`config.mk`:
```
export PLATFORM = asap7
export DESIGN_NAME = hamming_secded_rx_flat
export DESIGN_NICKNAME = d
export VERILOG_FILES = /design/src/rtl/hamming_pkg.sv /design/src/rtl/hamming_secded_rx_if.sv /design/src/rtl/hamming_syndrome.sv /design/src/rtl/hamming_secded_rx.sv /design/src/flat_wrapper.sv
export SDC_FILE = /design/constraint.sdc
export NUM_CORES = 1
export LEC_CHECK = 0
export ABC_AREA = 1
export BUFFER_PORTS_ARGS = -buffer_cell BUFx2_ASAP7_75t_R
export CAP_MARGIN = 25
export CORE_MARGIN = 0.5
export CORE_UTILIZATION = 50
export CORNER = TC
export CTS_CLUSTER_SIZE = 12
export DETAILED_ROUTE_END_ITERATION = 7
export PLACE_DENSITY_LB_ADDON = 0.05
export SETUP_SLACK_MARGIN = 40.0
export SKIP_LAST_GASP = 1
export SYNTH_ARGS = -nofsm -noshare
export SYNTH_HDL_FRONTEND = slang
export SYNTH_SLANG_ARGS = --single-unit
```
`constraint.sdc`:
```
# times in ps, capacitances in fF
create_clock -name ip_clk -period 220 [get_ports ip_clk]
set_input_delay 22 -clock ip_clk [delete_from_list [all_inputs] [get_ports ip_clk]]
set_output_delay 22 -clock ip_clk [all_outputs]
set_load 2 [all_outputs]
```
`src/rtl/hamming_pkg.sv`:
```
// hamming_pkg: shared Hamming(7,4)+parity code layout and decode status for encoder and receiver
package hamming_pkg;
    localparam int P1 = 0;
    localparam int P2 = 1;
    localparam int D0 = 2;
    localparam int P3 = 3;
    localparam int D1 = 4;
    localparam int D2 = 5;
    localparam int D3 = 6;
    localparam int CODE_W = 7;
    localparam int DATA_W = 4;
    typedef enum logic [1:0] {CLEAN = 2'd0, CORR = 2'd1, DERR = 2'd2} status_t;
    function automatic logic [DATA_W-1:0] extract(input logic [CODE_W-1:0] c);
        return {c[D3], c[D2], c[D1], c[D0]};
    endfunction
endpackage

```
`src/rtl/hamming_secded_rx_if.sv`:
```
// hamming_secded_rx_if: input/output valid-ready buses of the SECDED receiver
interface hamming_secded_rx_if;
    import hamming_pkg::*;
    logic              ip_valid;
    logic              op_in_ready;
    logic [CODE_W-1:0] ip_hamm_code;
    logic              ip_parity;
    logic              op_valid;
    logic              ip_out_ready;
    logic [DATA_W-1:0] op_data;
    logic [2:0]        op_syndrome;
    logic              op_corrected;
    logic              op_uncorrectable;
    modport master (output ip_valid, ip_hamm_code, ip_parity, ip_out_ready,
                    input op_in_ready, op_valid, op_data, op_syndrome, op_corrected, op_uncorrectable);
    modport slave (input ip_valid, ip_hamm_code, ip_parity, ip_out_ready,
                   output op_in_ready, op_valid, op_data, op_syndrome, op_corrected, op_uncorrectable);
endinterface

```
`src/rtl/hamming_syndrome.sv`:
```
// hamming_syndrome: syndrome {s3,s2,s1} and overall parity check q of a received word
module hamming_syndrome
    import hamming_pkg::*;
(
    input  logic [CODE_W-1:0] code,
    input  logic              parity,
    output logic [2:0]        syndrome,
    output logic              q
);
    assign syndrome = {code[3] ^ code[4] ^ code[5] ^ code[6],
                       code[1] ^ code[2] ^ code[5] ^ code[6],
                       code[0] ^ code[2] ^ code[4] ^ code[6]};
    assign q = ^{parity, code};
endmodule

```
`src/rtl/hamming_secded_rx.sv`:
```
// hamming_secded_rx: 2-stage SECDED Hamming(7,4) decoder with valid/ready flow control
// Saturating error counters are built only when HAMM_ERR_CNT_EN is defined.
module hamming_secded_rx
    import hamming_pkg::*;
#(
    parameter int CNT_W = 16
) (
    input  logic             ip_clk,
    input  logic             ip_rst,
    hamming_secded_rx_if.slave bus,
    input  logic             ip_cnt_clr,
    output logic [CNT_W-1:0] op_cnt_single,
    output logic [CNT_W-1:0] op_cnt_double
);
    logic              s1_valid;
    logic [CODE_W-1:0] s1_code;
    logic [2:0]        s1_syn;
    logic              s1_q;
    logic [2:0]        syn;
    logic              q;
    logic              s1_en;
    logic              s2_en;
    status_t           status;
    logic [CODE_W-1:0] flip;
    hamming_syndrome u_syn (.code(bus.ip_hamm_code), .parity(bus.ip_parity), .syndrome(syn), .q(q));
    assign s2_en = !bus.op_valid | bus.ip_out_ready;
    assign s1_en = !s1_valid | s2_en;
    assign bus.op_in_ready = s1_en;
    // q=1 means an odd number of flips: correct the code bit named by the syndrome, if any
    always_comb begin
        status = (s1_syn == 3'd0 && !s1_q) ? CLEAN : s1_q ? CORR : DERR;
        flip = (s1_q && s1_syn != 3'd0) ? CODE_W'(1) << (s1_syn - 3'd1) : '0;
    end
    always_ff @(posedge ip_clk or posedge ip_rst) begin
        if (ip_rst) begin
            s1_valid <= 1'b0;
            s1_code <= '0;
            s1_syn <= '0;
            s1_q <= 1'b0;
            bus.op_valid <= 1'b0;
            bus.op_data <= '0;
            bus.op_syndrome <= '0;
            bus.op_corrected <= 1'b0;
            bus.op_uncorrectable <= 1'b0;
        end else begin
            if (s1_en) begin
                s1_valid <= bus.ip_valid;
                if (bus.ip_valid) begin
                    s1_code <= bus.ip_hamm_code;
                    s1_syn <= syn;
                    s1_q <= q;
                end
            end
            if (s2_en) begin
                bus.op_valid <= s1_valid;
                if (s1_valid) begin
                    bus.op_data <= extract(s1_code ^ flip);
                    bus.op_syndrome <= s1_syn;
                    bus.op_corrected <= status == CORR;
                    bus.op_uncorrectable <= status == DERR;
                end
            end
        end
    end
`ifdef HAMM_ERR_CNT_EN
    logic xfer;
    assign xfer = bus.op_valid & bus.ip_out_ready;
    always_ff @(posedge ip_clk or posedge ip_rst) begin
        if (ip_rst) begin
            op_cnt_single <= '0;
            op_cnt_double <= '0;
        end else if (ip_cnt_clr) begin
            op_cnt_single <= '0;
            op_cnt_double <= '0;
        end else if (xfer) begin
            if (bus.op_corrected && !(&op_cnt_single)) op_cnt_single <= op_cnt_single + CNT_W'(1);
            if (bus.op_uncorrectable && !(&op_cnt_double)) op_cnt_double <= op_cnt_double + CNT_W'(1);
        end
    end
`else
    logic cnt_clr_unused;
    assign cnt_clr_unused = ip_cnt_clr;
    assign op_cnt_single = '0;
    assign op_cnt_double = '0;
`endif
endmodule

```
`src/flat_wrapper.sv`:
```
// flat-port wrapper written by rule: the top's interface ports become plain ports
module hamming_secded_rx_flat import hamming_pkg::*;
#(
    parameter int CNT_W = 16
)
  (ip_clk, ip_rst, ip_cnt_clr, op_cnt_single, op_cnt_double, bus_ip_valid, bus_ip_hamm_code, bus_ip_parity, bus_ip_out_ready, bus_op_in_ready, bus_op_valid, bus_op_data, bus_op_syndrome, bus_op_corrected, bus_op_uncorrectable);
  hamming_secded_rx_if bus_i ();
  input  logic ip_clk;
  input  logic ip_rst;
  input  logic ip_cnt_clr;
  output logic [CNT_W-1:0] op_cnt_single;
  output logic [CNT_W-1:0] op_cnt_double;
  input wire logic [$bits(bus_i.ip_valid)-1:0] bus_ip_valid;
  input wire logic [$bits(bus_i.ip_hamm_code)-1:0] bus_ip_hamm_code;
  input wire logic [$bits(bus_i.ip_parity)-1:0] bus_ip_parity;
  input wire logic [$bits(bus_i.ip_out_ready)-1:0] bus_ip_out_ready;
  output wire logic [$bits(bus_i.op_in_ready)-1:0] bus_op_in_ready;
  output wire logic [$bits(bus_i.op_valid)-1:0] bus_op_valid;
  output wire logic [$bits(bus_i.op_data)-1:0] bus_op_data;
  output wire logic [$bits(bus_i.op_syndrome)-1:0] bus_op_syndrome;
  output wire logic [$bits(bus_i.op_corrected)-1:0] bus_op_corrected;
  output wire logic [$bits(bus_i.op_uncorrectable)-1:0] bus_op_uncorrectable;
  assign bus_i.ip_valid = bus_ip_valid;
  assign bus_i.ip_hamm_code = bus_ip_hamm_code;
  assign bus_i.ip_parity = bus_ip_parity;
  assign bus_i.ip_out_ready = bus_ip_out_ready;
  assign bus_op_in_ready = bus_i.op_in_ready;
  assign bus_op_valid = bus_i.op_valid;
  assign bus_op_data = bus_i.op_data;
  assign bus_op_syndrome = bus_i.op_syndrome;
  assign bus_op_corrected = bus_i.op_corrected;
  assign bus_op_uncorrectable = bus_i.op_uncorrectable;
  hamming_secded_rx #(.CNT_W(CNT_W)) u_core (.ip_clk(ip_clk), .ip_rst(ip_rst), .bus(bus_i), .ip_cnt_clr(ip_cnt_clr), .op_cnt_single(op_cnt_single), .op_cnt_double(op_cnt_double));
endmodule
```
### Word-level counts from Yosys, hierarchy flattened

Index checks and enable logic that the tools add are counted.

* output and inout bits: 43
* logic and storage cells: 38
* input bits: 13
* bits in registers: 22

* equal/unequal tests: 2
* multiplexer cells: 3
* bitwise logic cells: 12
* reduce and logical (&&, ||, !) cells: 10
* shift operators: 1
* add/subtract/negate cells: 1

Operator list (number)
* 1-bit bitwise XOR: 9
* 8-bit XOR reduction: 1
* 7-bit two-way mux: 1
* 1-bit by 3-bit left shift with 7-bit output, first input constant: 1
* 7-bit bitwise XOR: 1
* 2-bit two-way mux: 2
* 2-bit AND reduction: 2
* 1-bit logical NOT: 3
* 3-bit logical NOT: 1
* 3-bit nonzero test: 1
* 3-bit by 1-bit subtractor with 3-bit output, second input constant: 1
* 2-bit by 1-bit equality test with 1-bit output, second input constant: 1
* 2-bit equality test, second input constant: 1
* 1-bit logical AND: 2
* 1-bit OR: 2

### Longest topological paths before layout

Gate-level depths: netlist (run 1).

* word-level depth: 4
* mapped depth: 6
* mapped depth without buffers: 5

### By module

A second synthesis (run 1) with hierarchy kept.

* cells, all modules: 141
* area, all modules: 18.925 sq um

Modules (own cells, without submodules)
* hamming_secded_rx: cells each 126, area an instance 16.461 sq um, sequential area each 7.203 sq um, times used 1
* hamming_syndrome: cells each 15, area an instance 2.464 sq um, sequential area each 0.000 sq um, times used 1

### Least setup slack after synthesis (run 1)

No wires, ideal clock.

* kind: reg2reg
* from: register, netlist name u_core.bus.op_valid
* to: register, netlist name u_core.bus.op_uncorrectable
* arrival: 172.2 ps
* clock period less this slack: 191.0 ps
* path slack: 29.0 ps
* required time: 201.1 ps
* buffers on the path: 2
* cell stages (with the launch flop): 6
* setup time: 18.9 ps
* cells stage by stage: DFFASRHQNx1 > INVx3 > AO21x1 > BUFx6f > BUFx12f > AO22x2

* longest elaborated chain between the ends: 3

RTL lines
* 1-bit logical NOT: line hamming_secded_rx.sv:26 `assign s2_en = !bus.op_valid | bus.ip_out_ready;`
* 1-bit OR: line hamming_secded_rx.sv:26
* 2-bit AND reduction (no source line)

No other way between the ends.
A chain may end at the register's enable or synchronous reset.

### Final worst setup path (run 1)

* from: register, netlist name u_core.bus.op_valid
* to: output port bus_op_in_ready

* longest elaborated chain between the ends: 3

RTL lines
* 1-bit logical NOT: line hamming_secded_rx.sv:26
* 1-bit OR: line hamming_secded_rx.sv:26
* 1-bit OR: line hamming_secded_rx.sv:27 `assign s1_en = !s1_valid | s2_en;`
* end, declared: line flat_wrapper.sv:17 `output wire logic [$bits(bus_i.op_in_ready)-1:0] bus_op_in_ready;`

No other way between the ends.

==> results of run 1 <==
[final timing paths]
check / slack [ps] / cells past startpoint / to / start
worst max-delay path: 12 / 4 / bus_op_in_ready / u_core.bus.op_valid$_DFFE_PP0P_
worst min-delay path: 4 / 2 / u_core.s1_code[6]$_DFFE_PP0P_ / bus_ip_hamm_code[6]
worst max register to register: 16 / 6 / u_core.bus.op_data[1]$_DFFE_PP0P_ / u_core.bus.op_valid$_DFFE_PP0P_
worst min register to register: 57 / 1 / u_core.bus.op_corrected$_DFFE_PP0P_ / u_core.bus.op_corrected$_DFFE_PP0P_
max in group asynchronous: 180 / 2 / u_core.s1_code[2]$_DFFE_PP0P_ / ip_rst
min in group asynchronous: 9 / 2 / u_core.bus.op_syndrome[2]$_DFFE_PP0P_ / ip_rst
[cells in the final DEF, fill, tap and decap left out]
cell type and instances:
AO22x2 1, XOR2x2 14, INVx1 15, AOI21x1 1, TIEHIx1 19, INVx4 1, BUFx2 28, AND4x1 3
AO21x1 6, AND2x4 4, OR4x1 1, INVx2 4, AO21x2 8, INVx3 1, XNOR2x2 3, OR3x1 1
BUFx3 5, AND2x2 1, NOR2x2 4, DFFASRHQNx1 19, XOR2x1 2, NAND2x2 5, TIELOx1 32, OAI21x1 5
NOR2x1 4, INVx8 1, BUFx6f 6
[timing repair]
item / CTS / global route
endpoints found under the hold margin: 4 / 0
gates resized for setup: 16 / 4
pin swaps: 4 / 1
endpoints found under the setup margin: 18 / 22
cloned: 1 / 0
setup buffers: 4 / 0
hold buffers: 4 / 0
[report_power, final]
group | total (mW) | switching [mW] | internal (mW)
registers | 0.130 | 0.0133 | 0.117
clock network | 0.0488 | 0.0303 | 0.0186
logic | 0.159 | 0.0807 | 0.0786
total | 0.338 | 0.124 | 0.214
[worst register-to-register path: stages, from the launching register on]
cell and delay, ps:
DFFASRHQNx1 71, BUFx3 27, INVx3 9, AO21x2 31
BUFx6f 28, NAND2x2 11, OAI21x1 8
[layer usage]
layer / GRT usage (%) / wire length, µm
M2: 13.9 / 91
M5: 4.09 / 17
M4: 1.67 / 16
M3: 13.5 / 122
M7: 0 / 0
M6: 0 / 0
[cell families (layout without fill, tap and decap cells)]
family                 after synthesis  count (layout)  synth area share [%]
XOR/XNOR                            19              19                  16.4
AND/OR/NAND/NOR                     23              23                  12.3
AO/OA/AOI/OAI                       21              21                  11.6
buffers and inverters               56              61                  21.0
flip-flops                          19              19                  38.4
other                                2              51                 0.466
[area by class of cell]
class / instances / area (µm²) / share of cell area [%]
multi-input combinational: 63 / 8.09 / 34.6
sequential: 19 / 7.20 / 30.8
timing repair buffer: 35 / 3.06 / 13.1
tie: 51 / 2.23 / 9.55
tap: 44 / 1.28 / 5.49
inverter: 21 / 1.11 / 4.74
clock buffer: 4 / 0.292 / 1.25
timing repair inverter: 1 / 0.0875 / 0.375
[flip-flops by register name, summed over array words and instances, names as in the netlist]
name,count
u_core.bus.op_uncorrectable,1
u_core.bus.op_data,4
u_core.s1_q,1
u_core.s1_code,4
u_core.s1_valid,1
u_core.s1_syn,3
u_core.bus.op_corrected,1
u_core.bus.op_syndrome,3
u_core.bus.op_valid,1
[stage by stage]
| stage | utilization, % | cells | cell area, µm² | hold WS [ps] | setup slack [ps] |
|---|---|---|---|---|---|
| final | 65.0 | 238 | 23.4 | 3.61 | 12.3 |
| after global routing | 65.0 | 238 | 23.4 | 0.250 | 6.52 |
| after CTS | 64.7 | 238 | 23.3 | 2.49 | 13.5 |
| after detailed placement | 60.1 | 225 | 21.6 | 47.0 | 18.8 |
| after global placement | 60.1 | 225 | 21.6 | 45.7 | 20.2 |
| after floorplan | - | 189 | 21.1 | 27.4 | 29.0 |
==> impl_results.md, run 1 <==
- Status: complete, no violations
- CTS tree: built
- WL/cell: 1.04 µm
- Max Freq: 4810 MHz
- Initial DRC count: 15
- Num CTS Buffers: 3
- Post-synth top area cell: DFFASRHQNx1
- CP max-delay cell: DFFASRHQNx1
- Pin count of the biggest net entering global routing: 20
- Drt drc: 0
- Final hold violations: 0
- Critical path peak fanout: 3
- Die footprint: 50.8 µm²
- Total core area: 35.9 µm²
- Sink Count: 19
- Max-Cap Viols: 0
- Worst slew margin: 50.8%
- Worst path cell trace: NOR2x1, AND2x2, INVx1, BUFx3
- Initial Util: 52.3%
- I/O Buffers: 22
- WP data arrival: 186 ps
- CTS max path bufs: 2
- Vias in the first global route: 1,089
- Worst Tran Pin Value: 157 ps
- WP buf/inv: 2
- Routed via count: 1,111
- Total routed wirelength: 247 µm
- Register clock-pin slew on the reported worst setup and hold paths: 33 ps
- CP top delay family: flip-flops
- Tmin final: 208 ps
- Crit. End Element: output pin
- RSZ-0062 raised after global routing: yes
- Row cnt: 22
- Yosys warns: 1
- Total grt overflow: 0
- Post-synth cell types: 24
- Syn_area_per_cell: 0.134 µm²
- First-pass iteration count of the detailed router: 2
- Ports: 56
- Setup TNS: 0 ps
- Setup-failing EPs final: 0
- Root buffer cell: BUFx2
- Critical Setup Path Class: flop to output pin
- Number of synthesized register bits: 19
- Nets@finish: 208
- # fillers: 226
- First-pass GRT wire length: 434 µm
- Worst vdd ir: 4050 µV
- Hold Path Class: input pin to flop
- Proportion of layout cells with a drive suffix above 1: 44.3%
- CP Data Required Time: 198 ps
- Ant. Diodes: 0
- Global placement routability congestion: 0.501
- Slew Viols, Final: 0
- HPWL Detailed: 205 µm
- Async SR Flop Fraction: 100%
- Largest cells by area after synthesis: DFFASRHQNx1, BUFx2, XOR2x2
- Startpoint types: flop
- DIE WIDTH: 7.13 µm
- Die Height: 7.13 µm
- Lkg Pwr: 14.9 nW
- Netlist Area Pre-Place: 18.8 µm²
- Number of H-tree levels: 1
- Most common cell in the netlist: BUFx2
- Final Cycle Share: 94.4%
- Commonest cells post-synth: BUFx2, DFFASRHQNx1, INVx1
- Mapped Cells: 140
- Routed vias/inst: 4.67
- Skew final: 4.72 ps
- Final ANT Viol Nets: 0
- Worst path max stage delay: 71 ps
- Area Overhead vs Synth: 24.4%
- Share of the synthesized area in the top cell type: 38.4%
- Gr usage total: 6.73%
- PnR Total Power: 338 µW
- Pwr dens: 14,500 nW/µm²
- Post-synthesis sequential area ratio: 38.4%
- Clock Latency Late Sink: 45 ps
- Post-synth top flop: DFFASRHQNx1
Power figures use the tool's default switching activity.
==> run 2, diff against run 1 <==
CTS_BUF_LIST = BUFx8_ASAP7_75t_R   (was not set)
==> run 2 against run 1 <==
  * Final cell count decreased by 0.42%
  * Count of clock-buffer cells in the layout down 1
  * Fmax is 3.6% higher
  * Clock power increased by 61%
  * Worst hold slack improved by 3.2 ps
  * Global-route usage down 0.090 points
  * Non-clock buffer count fell by 1
  * Setup slack improved by 7.2 ps
  * Combinational power up 3%
==> impl_results.md, run 2 (same netlist as run 1, synthesis figures left out) <==
- PnR Total Power: 371 µW
- Setup-failing EPs final: 0
- Status: complete, no violations
- RSZ-0062 raised after global routing: yes
- Ant. Diodes: 0
- Critical path peak fanout: 3
- Global placement routability congestion: 0.501
- Most frequent cells in the layout: TIELOx1, BUFx2, INVx1, DFFASRHQNx1, TIEHIx1
- Total routed wirelength: 245 µm
- Die footprint: 50.8 µm²
- Final hold violations: 0
- Skew final: 1.57 ps
- Top flop regs: u_core.bus.op_data x4, u_core.s1_code x4
- Max Freq: 4990 MHz
- Total core area: 35.9 µm²
- Worst Tran Pin Value: 157 ps
- CTS max path bufs: 2
- CTS tree: built
- Clock Latency Late Sink: 44 ps
- Sink Count: 19
- Startpoint types: flop
- Vias in the first global route: 1,087
- CP max-delay cell: DFFASRHQNx1
- Pwr dens: 15,800 nW/µm²
- Routed via count: 1,113
- Tmin final: 201 ps
- Final ANT Viol Nets: 0
- Total grt overflow: 0
- Max-Cap Viols: 0
- Worst path max stage delay: 65 ps
- Nets@finish: 207
- First-pass GRT wire length: 432 µm
- Worst vdd ir: 4680 µV
- Num CTS Buffers: 3
- Slew Viols, Final: 0
- Proportion of layout cells with a drive suffix above 1: 42.5%
- Commonest non-fill, non-tap cell in the layout: TIELOx1
- Initial DRC count: 21
- Pin count of the biggest net entering global routing: 20
- Crit. End Element: output pin
- CP top delay family: flip-flops
- Hold_ws: 6.86 ps
- Register clock-pin slew on the reported worst setup and hold paths: 14 ps
- Final Cycle Share: 91.2%
- I/O Buffers: 22
- Gr usage total: 6.64%
- HPWL Detailed: 205 µm
- WP data arrival: 179 ps
- Row cnt: 22
- Hold Path Class: input pin to flop
- Die Height: 7.13 µm
- Number of H-tree levels: 1
- First-pass iteration count of the detailed router: 2
- Root buffer cell: BUFx8
- Drt drc: 0
- Routed vias/inst: 4.70
- Initial Util: 52.3%
- Worst slew margin: 51.1%
- Lkg Pwr: 15.2 nW
- CP Data Required Time: 198 ps
- Critical Setup Path Class: flop to output pin
- WL/cell: 1.03 µm
- Worst path cell trace: NOR2x1, AND2x2, INVx1, BUFx3
- WP buf/inv: 2
- Ports: 56
- Area Overhead vs Synth: 25.4%
- Post-layout util: 65.5%
- Setup TNS: 0 ps
- DIE WIDTH: 7.13 µm
-- run 2: path summary, 6_finish.rpt --
kind | end | cells after the start | slack, ps | from
min in group asynchronous | u_core.bus.op_syndrome[2]$_DFFE_PP0P_ | 2 | 14 | ip_rst
hold reg to reg | u_core.bus.op_corrected$_DFFE_PP0P_ | 1 | 58 | u_core.bus.op_corrected$_DFFE_PP0P_
setup reg to reg | u_core.bus.op_syndrome[1]$_DFFE_PP0P_ | 6 | 21 | u_core.bus.op_valid$_DFFE_PP0P_
hold / removal | u_core.bus.op_valid$_DFFE_PP0P_ | 3 | 7 | bus_ip_out_ready
setup / recovery | bus_op_in_ready | 4 | 19 | u_core.bus.op_valid$_DFFE_PP0P_
max in group asynchronous | u_core.s1_code[2]$_DFFE_PP0P_ | 2 | 178 | ip_rst
-- run 2: routing by layer --
metal / vias to the layer above / wire [µm] / GRT usage [%]
M1: 444 / - / -
M2: 575 / 91 / 14.0
M3: 67 / 122 / 13.4
M4: 27 / 15 / 1.67
M5: 0 / 16 / 3.56
M6: 0 / 0 / 0
M7: - / 0 / 0
-- run 2: final cells by class --
cell class | instances | area, µm²
clock buffers | 3 | 0.525
clock inverters | 1 | 0.0437
fillers | 222 | 12.4
inverters | 21 | 1.06
multi-input cells | 63 | 8.15
flip-flops and latches | 19 | 7.20
well taps | 44 | 1.28
tie cells | 51 | 2.23
repair buffers | 34 | 2.96
repair inverters | 1 | 0.0875
-- run 2: power by group --
part / internal [mW] / switching, mW
combinational: 0.0808 / 0.0829
clock: 0.0472 / 0.0312
sequential: 0.118 / 0.0114
-- run 2: worst reg2reg max path: cells and delay by family, from the launching register on --
kind	cells	stage delay, ps
AO/OA/AOI/OAI	2	49
buffers and inverters	3	59
flip-flops	1	63
AND/OR/NAND/NOR	1	11
-- run 2: stage by stage --
| stage | instances | setup slack (ps) | cell area (µm²) |
|---|---|---|---|
| floorplan | 189 | 29.0 | 21.1 |
| global placement | 225 | 20.2 | 21.6 |
| detailed placement | 225 | 18.8 | 21.6 |
| CTS | 237 | 19.2 | 23.3 |
| global route | 237 | 16.2 | 23.5 |
| finish | 237 | 19.4 | 23.5 |
-- run 2: repair_timing --
item / in CTS / in global routing
hold buffers: 1 / 0
hold endpoints to repair: 1 / 0
setup buffers: 6 / 0
gates resized for setup: 11 / 6
pin swaps: 5 / 4
gates cloned: 1 / 0
setup endpoints to repair: 15 / 19
